$ cat config.mk
export PLATFORM = ihp-sg13g2
export DESIGN_NAME = dmem_arbiter
export DESIGN_NICKNAME = d
export VERILOG_FILES = /design/src/rtl/dmem_arbiter_pkg.sv /design/src/rtl/dmem_addr_check.sv /design/src/rtl/dmem_arbiter.sv
export SDC_FILE = /design/constraint.sdc
export NUM_CORES = 1
export LEC_CHECK = 0
export BUFFER_PORTS_ARGS = -buffer_cell sg13g2_buf_4
export CORE_MARGIN = 25
export CORE_UTILIZATION = 43
export DETAILED_ROUTE_END_ITERATION = 6
export PLACE_DENSITY = 0.78
export SLEW_MARGIN = 20
export SYNTH_ARGS = -nofsm -noshare
export SYNTH_HDL_FRONTEND = slang
export SYNTH_SLANG_ARGS = --single-unit
export TNS_END_PERCENT = 1
$ cat constraint.sdc
create_clock -name clk -period 1.2 [get_ports clk]
set_clock_uncertainty 0.1 [all_clocks]
set_input_delay 0 -clock clk [delete_from_list [all_inputs] [get_ports clk]]
set_output_delay 0 -clock clk [all_outputs]
set_load 0.01 [all_outputs]
$ cat src/rtl/dmem_arbiter_pkg.sv
// Shared encodings for the data-memory arbiter, memory map decoder and loader.
// Holds FSM states, requester ids and the MMIO window geometry.
package dmem_arbiter_pkg;

    localparam logic [31:0] PERIPH_BASE = 32'h4000_0000;
    localparam logic [31:0] MMIO_BYTES  = 32'd64;

    typedef enum logic {
        ST_IDLE,
        ST_ACCESS
    } state_t;

    typedef enum logic {
        OWN_M0,
        OWN_M1
    } owner_t;

endpackage

$ cat src/rtl/dmem_addr_check.sv
// Combinational legality check for a data-port address.
// Legal: word aligned and inside RAM or the MMIO window.
module dmem_addr_check #(
    parameter int          RAM_SIZE    = 256,
    parameter logic [31:0] PERIPH_BASE = dmem_arbiter_pkg::PERIPH_BASE
) (
    input  logic [31:0] addr,
    output logic        bad
);
    import dmem_arbiter_pkg::*;

    localparam logic [31:0] RAM_BYTES  = 32'(RAM_SIZE * 4);
    localparam logic [31:0] PERIPH_END = PERIPH_BASE + MMIO_BYTES;

    logic aligned;
    logic in_ram;
    logic in_mmio;

    assign aligned = (addr[1:0] == 2'b00);
    assign in_ram  = (addr < RAM_BYTES);
    assign in_mmio = (addr >= PERIPH_BASE) && (addr < PERIPH_END);
    assign bad     = !aligned || !(in_ram || in_mmio);

endmodule

$ cat src/rtl/dmem_arbiter.sv
// Two-master arbiter for the data-memory / MMIO port.
// m0 has priority; a streak counter forces an m1 grant after FAIR_LIMIT wins.
module dmem_arbiter #(
    parameter int          RAM_SIZE    = 256,
    parameter int          FAIR_LIMIT  = 4,
    parameter logic [31:0] PERIPH_BASE = dmem_arbiter_pkg::PERIPH_BASE
) (
    input  logic        clk,
    input  logic        reset,
    input  logic        m0_req,
    input  logic        m0_we,
    input  logic [31:0] m0_addr,
    input  logic [31:0] m0_wdata,
    output logic        m0_gnt,
    output logic        m0_rvalid,
    input  logic        m1_req,
    input  logic        m1_we,
    input  logic [31:0] m1_addr,
    input  logic [31:0] m1_wdata,
    output logic        m1_gnt,
    output logic        m1_rvalid,
    output logic [31:0] rdata,
    output logic        err,
    output logic [31:0] mem_addr,
    output logic [31:0] mem_wdata,
    output logic        mem_read,
    output logic        mem_write,
    input  logic [31:0] mem_rdata
);
    import dmem_arbiter_pkg::*;

    localparam int            SW    = $clog2(FAIR_LIMIT + 1);
    localparam logic [SW-1:0] LIMIT = SW'(FAIR_LIMIT);

    state_t        state;
    owner_t        owner;
    logic          bad_q;
    logic [SW-1:0] streak;

    logic          pick_m1;
    logic          sel_we;
    logic [31:0]   sel_addr;
    logic [31:0]   sel_wdata;
    logic          sel_bad;

    assign pick_m1   = m1_req && (!m0_req || streak == LIMIT);
    assign sel_we    = pick_m1 ? m1_we    : m0_we;
    assign sel_addr  = pick_m1 ? m1_addr  : m0_addr;
    assign sel_wdata = pick_m1 ? m1_wdata : m0_wdata;

    dmem_addr_check #(
        .RAM_SIZE    (RAM_SIZE),
        .PERIPH_BASE (PERIPH_BASE)
    ) u_addr_check (
        .addr (sel_addr),
        .bad  (sel_bad)
    );

    always_ff @(posedge clk or negedge reset) begin
        if (!reset) begin
            state     <= ST_IDLE;
            owner     <= OWN_M0;
            bad_q     <= 1'b0;
            streak    <= '0;
            m0_gnt    <= 1'b0;
            m1_gnt    <= 1'b0;
            m0_rvalid <= 1'b0;
            m1_rvalid <= 1'b0;
            rdata     <= '0;
            err       <= 1'b0;
            mem_addr  <= '0;
            mem_wdata <= '0;
            mem_read  <= 1'b0;
            mem_write <= 1'b0;
        end else begin
            m0_rvalid <= 1'b0;
            m1_rvalid <= 1'b0;
            unique case (state)
                ST_IDLE: begin
                    if (m0_req || m1_req) begin
                        state     <= ST_ACCESS;
                        owner     <= pick_m1 ? OWN_M1 : OWN_M0;
                        bad_q     <= sel_bad;
                        mem_addr  <= sel_addr;
                        mem_wdata <= sel_wdata;
                        mem_read  <= !sel_we && !sel_bad;
                        mem_write <= sel_we && !sel_bad;
                        m0_gnt    <= !pick_m1;
                        m1_gnt    <= pick_m1;
                        // streak only grows while m1 is actually waiting
                        if (!pick_m1 && m1_req) begin
                            if (streak != LIMIT) begin
                                streak <= streak + SW'(1);
                            end
                        end else begin
                            streak <= '0;
                        end
                    end
                end
                ST_ACCESS: begin
                    state     <= ST_IDLE;
                    m0_gnt    <= 1'b0;
                    m1_gnt    <= 1'b0;
                    mem_read  <= 1'b0;
                    mem_write <= 1'b0;
                    m0_rvalid <= (owner == OWN_M0);
                    m1_rvalid <= (owner == OWN_M1);
                    rdata     <= mem_read ? mem_rdata : '0;
                    err       <= bad_q;
                end
            endcase
        end
    end

endmodule

==> out/qor.csv, run 1 <==
stage;metric;value;unit
logic_synthesis;avgSynthCellArea;19.4;µm²
die;die_h;195;µm
detailed_routing;via_per_inst;6.11;
detailed_routing;vias;5912;
flow_run;max_cap_viol_count;0;
logic_synthesis;syn_area;0.00899;mm²
die;dieArea;0.0379;mm²
setup_path;worst_setup_path_start_kind;register;
cells_and_area;nFillCells;563;
setup_path;critical_path.max_fanout;6;
cells_and_area;layout-drive-gt1-share;33.6;%
cts;cts_tree;built;
sta;finalMaxSlewViolations;0;
placement;numPortBuffers;268;
sta;setup_violations;30;
placement;gp_congestion;0.591;
cts;ctsLongestPathBuffers;2;
cts;cts.sinks;109;
cts;htreeDepth;4;
detailed_routing;drtAntennaViolNets;0;
global_route;grt_pass1_wl;50600;µm
placement;dp_hpwl;23000;µm
logic_synthesis;ys_ff_latch;109;
detailed_routing;wl_metal4;2720;µm
cells_and_area;syn2layout_area_growth;89.7;%
power_and_ir_drop;peakVddDrop;0.0123;V
sta;relSlewSlack;88.9;%
detailed_routing;wl_metal2;19500;µm
detailed_routing;totalWireLength;36100;µm
global_route;grt_max_degree;17;
detailed_routing;remaining_drc_errors;0;
placement;placed_cell_area;0.0133;mm²
cells_and_area;antenna_cells;0;
detailed_routing;firstDrtPassIters;4;
die;rows;37;
cells_and_area;layout_commonest_cell;buf_4;
global_route;antenna_found_initial;0;
global_route;grt_pass1_vias;6071;
logic_synthesis;ys_types;26;
outcome;failed_checks;max-fanout violations, negative setup slack;
placement;place_ws;-0.146;ns
sta;setup_slack;-0.122;ns
cells_and_area;fin_util;84.7;%
power_and_ir_drop;p_per_area;648;mW/mm²
logic_synthesis;ys_seq_area_share;59.4;%
logic_synthesis;yosysWarnings;1;
cts;insertion_delay;0.29;ns
die;fp.dieW;195;µm
sta;rsz0062_at_grt;yes;
power_and_ir_drop;finalPower;11100;µW
global_route;grt-ovfl-total;0;
outcome;status;finished, violations left;
cells_and_area;design_area;0.0171;mm²
sta;clock.fmax;757;MHz
setup_path;cp-end-kind;register;
die;top_level_ports;269;
die;nWellTaps;0;
sta;tightest_slew;0.279;ns
detailed_routing;drt-initial-drc-count;694;
setup_path;cp.required;1.24;ns
cells_and_area;layout.nets;1133;
cts;cts-root-buf;buf_8;
sta;finalCriticalPeriod;1.32;ns
cts;path_clk_slew;0.03;ns
global_route;grt_usage;12.1;%
hold_path;hold_path_class;in2reg;
cts;numCtsBuffers;17;
setup_path;crit_type;reg2reg;
sta;hold_viol;0;
detailed_routing;metal3WireLength;13800;µm
sta;finalCritPeriodShare;110;%
sta;hold_ws;0.116;ns
cells_and_area;mostFrequentLayoutCells;buf_4 (273), dlygate4sd3_1 (166), dfrbpq_1 (109);
die;start_util;44.6;%
logic_synthesis;synth_cells;463;
power_and_ir_drop;power.leakage;0.430;µW
logic_synthesis;synth_fp_nets;629;
setup_path;arrival;1.36;ns
die;fp.coreArea;0.0201;mm²
detailed_routing;avgRoutedWirePerCell;37.3;µm
sta;fanout_violations;1;
## cell families (layout without fill, tap and decap cells)
| kind of cell | after synthesis | after routing | synth area share, % |
|---|---|---|---|
| flops | 109 | 109 | 59.4 |
| compound gates | 119 | 119 | 12.9 |
| buf+inv | 103 | 608 | 8.21 |
| simple gates | 74 | 74 | 7.75 |
| mux | 58 | 58 | 11.7 |
## through the flow
step                instances  TNS, ns
detailed placement        778    -2.78
global route              968    -3.22
floorplan                 463        0
finish                    968   -0.828
global placement          778   -0.854
CTS                       963   -0.285
## critical path: stages, from the launching register on
cell and delay [ns]:
dfrbpq_1 0.17, nand2b_1 0.09, o21ai_1 0.17, buf_8 0.14
buf_8 0.07, and4_1 0.15, a22oi_1 0.11, o21ai_1 0.17
## final timing paths
kind | start | endpoint | slack [ns] | cells after the start
worst max-delay path | streak[1] | mem_write | -0.12 | 7
worst min-delay path | m0_addr[18] | mem_read | 0.12 | 6
worst max register to register | streak[1] | mem_write | -0.12 | 7
worst min register to register | owner | m0_rvalid | 0.16 | 1
max in group asynchronous | reset | rdata[8] | 0.34 | 5
min in group asynchronous | reset | rdata[0] | 0.21 | 2
## sequential cells by signal (all words and copies together) (netlist names)
register and flops:
mem_addr 32, mem_wdata 32, rdata 32, streak 3, bad_q 1, err 1
m0_gnt 1, m0_rvalid 1, m1_gnt 1, m1_rvalid 1, mem_read 1, mem_write 1
owner 1, state 1
## Yosys cell counts, drive strengths merged
| library cell | instances | share of area (%) |
|---|---|---|
| a21o | 4 | 0.57 |
| a21oi | 2 | 0.20 |
| a22oi | 39 | 4.7 |
| and2 | 1 | 0.10 |
| and4 | 1 | 0.16 |
| buf | 33 | 4.0 |
| dfrbpq | 109 | 59 |
| inv | 70 | 4.3 |
| mux2 | 58 | 12 |
| nand2 | 6 | 0.48 |
| nand2b | 5 | 0.50 |
| nand3 | 32 | 3.2 |
| nand4 | 2 | 0.24 |
| nor2 | 3 | 0.28 |
| nor2b | 6 | 0.65 |
| nor3 | 5 | 0.50 |
| nor4 | 11 | 1.3 |
| o21ai | 74 | 7.5 |
| or2 | 1 | 0.10 |
| or4 | 1 | 0.16 |
## per-layer routing
layer   up-vias  part of all wire [%]  track usage, %
Metal5        -                     0               0
Metal1     2715                     -               -
Metal4        0                   7.5            1.78
Metal3      300                    38            16.2
Metal2     2897                    54            32.3
## power by group
part,total [µW],internal (µW),switching (µW)
sequential,5690,5480,204
clock,3040,2000,1040
combinational,2330,1420,912
## repair_timing
action                     CTS  global route
hold buffers               161             5
hold endpoints to repair   119             4
gates resized for setup     10            20
setup endpoints to repair   49            62
setup buffers                4             0
pin swaps                    6            29
## area by class of cell
cell class / count / area, µm² / share of cell area, %
timing repair buffer: 518 / 7630 / 44.7
inverter: 70 / 383 / 2.24
sequential: 109 / 5340 / 31.3
multi-input combinational: 251 / 2940 / 17.2
clock buffer: 17 / 749 / 4.39
clock inverter: 3 / 16.3 / 0.0957
(Power assumes the default switching activity.)
==> inputs of run 2 (changes only) <==
--- a/config.mk
+++ b/config.mk
@@ -6,10 +6,12 @@
 export NUM_CORES = 1
 export LEC_CHECK = 0
 export BUFFER_PORTS_ARGS = -buffer_cell sg13g2_buf_4
+export CELL_PAD_IN_SITES_DETAIL_PLACEMENT = 0
+export CELL_PAD_IN_SITES_GLOBAL_PLACEMENT = 1
 export CORE_MARGIN = 25
-export CORE_UTILIZATION = 43
+export CORE_UTILIZATION = 33
 export DETAILED_ROUTE_END_ITERATION = 6
-export PLACE_DENSITY = 0.78
+export PLACE_DENSITY_LB_ADDON = 0.1
 export SLEW_MARGIN = 20
 export SYNTH_ARGS = -nofsm -noshare
 export SYNTH_HDL_FRONTEND = slang
==> run 2 against run 1 <==
Net effect: the flow finishes with violations (max-fanout violations); count of clock-buffer cells in the layout is the same; register-to-register slack improved by 0.13 ns; sequential share of layout area is 0.22 points higher; total power down 1.6%; utilization shrank 21 points; worst setup slack improved by 0.13 ns; largest power group unchanged; flip-flop and latch count unchanged; largest cell class unchanged; sequential power is essentially flat.
==> out/qor.csv, run 2 (synthesis results as in run 1) <==
stage;metric;value;unit
cells_and_area;mostFrequentLayoutCells;buf_4 (270), dlygate4sd3_1 (166), dfrbpq_1 (109);
outcome;failed_checks;max-fanout violations;
power_and_ir_drop;comb_power_share;20.2;%
sta;finalMaxSlewViolations;0;
placement;gp_congestion;0.606;
sta;finalCriticalPeriod;1.20;ns
global_route;grt_max_degree;17;
die;fp.dieW;215;µm
sta;tightest_slew;0.269;ns
die;nWellTaps;0;
setup_path;crit_type;reg2reg;
global_route;grt_usage;8.86;%
cts;insertion_delay;0.30;ns
cts;path_clk_slew;0.03;ns
cts;cts-root-buf;buf_8;
detailed_routing;drt-initial-drc-count;177;
sta;finalCritPeriodShare;99.7;%
power_and_ir_drop;seq_power_share;52.0;%
sta;clock.fmax;836;MHz
detailed_routing;avgRoutedWirePerCell;31.6;µm
placement;place_inst;774;
die;dieArea;0.0463;mm²
detailed_routing;wl_metal4;770;µm
detailed_routing;totalWireLength;30500;µm
global_route;antenna_found_initial;0;
cells_and_area;layout_commonest_cell;buf_4;
die;start_util;33.7;%
cts;numCtsBuffers;17;
setup_path;slowest_delay;0.18;ns
power_and_ir_drop;clock_power_share;27.8;%
setup_path;critPathBufInv;3;
power_and_ir_drop;p_per_area;642;mW/mm²
cells_and_area;layout.nets;1130;
power_and_ir_drop;peakVddDrop;0.00663;V
flow_run;max_cap_viol_count;0;
detailed_routing;remaining_drc_errors;0;
cells_and_area;layout-drive-gt1-share;33.8;%
global_route;grt_pass1_vias;5801;
setup_path;arrival;1.28;ns
setup_path;critical_path.max_fanout;8;
setup_path;worst_setup_path_start_kind;register;
global_route;grt-ovfl-total;0;
detailed_routing;wl_metal2;16400;µm
sta;relSlewSlack;89.3;%
sta;fanout_violations;1;
detailed_routing;drtAntennaViolNets;0;
sta;rsz0062_at_grt;yes;
setup_path;crit_family;buffers and inverters;
sta;setup_violations;0;
die;fp.coreArea;0.0267;mm²
cells_and_area;antenna_cells;0;
cts;ctsLongestPathBuffers;2;
die;top_level_ports;269;
setup_path;cpMaxStageDelayCell;mux2_1;
outcome;status;finished, violations left;
power_and_ir_drop;power.leakage;0.813;µW
cts;cts_tree;built;
cells_and_area;fin_cells;965;
cells_and_area;fin_util;63.5;%
setup_path;cp_cell_sequence;nand2b_1 -> o21ai_1 -> buf_2 -> buf_8 -> buf_2 -> mux2_1 -> mux2_1;
cells_and_area;top_regs;mem_addr (32), mem_wdata (32), rdata (32);
sta;hold_viol;0;
die;die_h;215;µm
die;rows;43;
cts;htreeDepth;4;
placement;dp_hpwl;23500;µm
power_and_ir_drop;p_switching;2010;µW
cells_and_area;syn2layout_area_growth;88.4;%
global_route;grt_pass1_wl;44600;µm
cts;cts.sinks;109;
power_and_ir_drop;p_sw_share;18.5;%
setup_path;cp-end-kind;register;
placement;numPortBuffers;268;
detailed_routing;vias;5178;
power_and_ir_drop;p_int;8870;µW
detailed_routing;metal3WireLength;13300;µm
detailed_routing;via_per_inst;5.37;
setup_path;cp.required;1.28;ns
hold_path;hold_path_class;in2reg;
detailed_routing;firstDrtPassIters;4;
-- run 2: changes by cell type in the layout (fill, tap and decap cells not counted) --
cell / previous run / this run
mux2_1: 57 / 58
or2_1: 1 / 0
or2_2: 0 / 1
buf_2: 12 / 15
mux2_2: 1 / 0
buf_4: 273 / 270
buf_16: 20 / 16
buf_1: 50 / 47
a21oi_1: 2 / 1
buf_8: 14 / 18
a21oi_2: 0 / 1
-- run 2: worst reg2reg max path: stages, from the launching register on --
cell,delay (ns)
dfrbpq_1,0.17
nand2b_1,0.10
o21ai_1,0.09
buf_2,0.12
buf_8,0.10
buf_2,0.11
mux2_1,0.18
mux2_1,0.11
-- run 2: power groups by stage --
stage | clock network (µW) | logic [µW] | registers, µW
floorplan | 0 | 562 | 5750
CTS | 3080 | 2180 | 5660
global placement | 0 | 1830 | 5700
finish | 3020 | 2200 | 5660
global route | 3210 | 2360 | 5700
detailed placement | 0 | 1850 | 5690
-- run 2: stage by stage --
stage          power [µW]  hold slack, ns  worst slack (ns)   TNS, ns  instance area [µm²]
5_1_grt             11300          0.0894           -0.0668    -0.823                16900
2_1_floorplan        6310        -0.00299            0.0459         0                 8990
3_5_place_dp         7540          0.0711           -0.0194   -0.0302                13300
3_3_place_gp         7520          0.0690          -0.00237  -0.00265                13300
4_1_cts             10900         -0.0968          -0.00447   -0.0178                16700
6_report            10900          0.0532           0.00396         0                16900
-- run 2: layout make-up --
type | count | area, µm²
timing repair buffer | 515 | 7510
sequential | 109 | 5340
clock buffer | 17 | 749
clock inverter | 3 | 16.3
fill | 1229 | 9740
inverter | 70 | 383
multi-input combinational | 251 | 2940
-- run 2: layer usage --
layer | vias up | global-route usage (%) | share of wire [%]
Metal1 | 2698 | - | -
Metal2 | 2390 | 22.0 | 54
Metal3 | 88 | 13.8 | 44
Metal4 | 2 | 0.615 | 2.5
Metal5 | - | 0 | 0.023
-- run 2: what timing repair did --
action | CTS | global route
hold buffers | 160 | 6
pin swaps | 1 | 15
endpoints found under the hold margin | 120 | 5
setup buffers | 0 | 5
gates resized for setup | 1 | 12
setup endpoints to repair | 7 | 77
-- run 2: path summary, 6_finish.rpt --
kind                                  start             to  slack [ns]  cells after the start
worst max-delay path              streak[1]   mem_addr[14]       0.004                      7
worst min register to register        owner      m0_rvalid        0.16                      1
min in group asynchronous             reset  mem_wdata[10]        0.21                      2
worst max register to register    streak[1]   mem_addr[14]       0.004                      7
worst min-delay path            m1_addr[23]      mem_write        0.05                      6
max in group asynchronous             reset   mem_addr[13]        0.32                      4
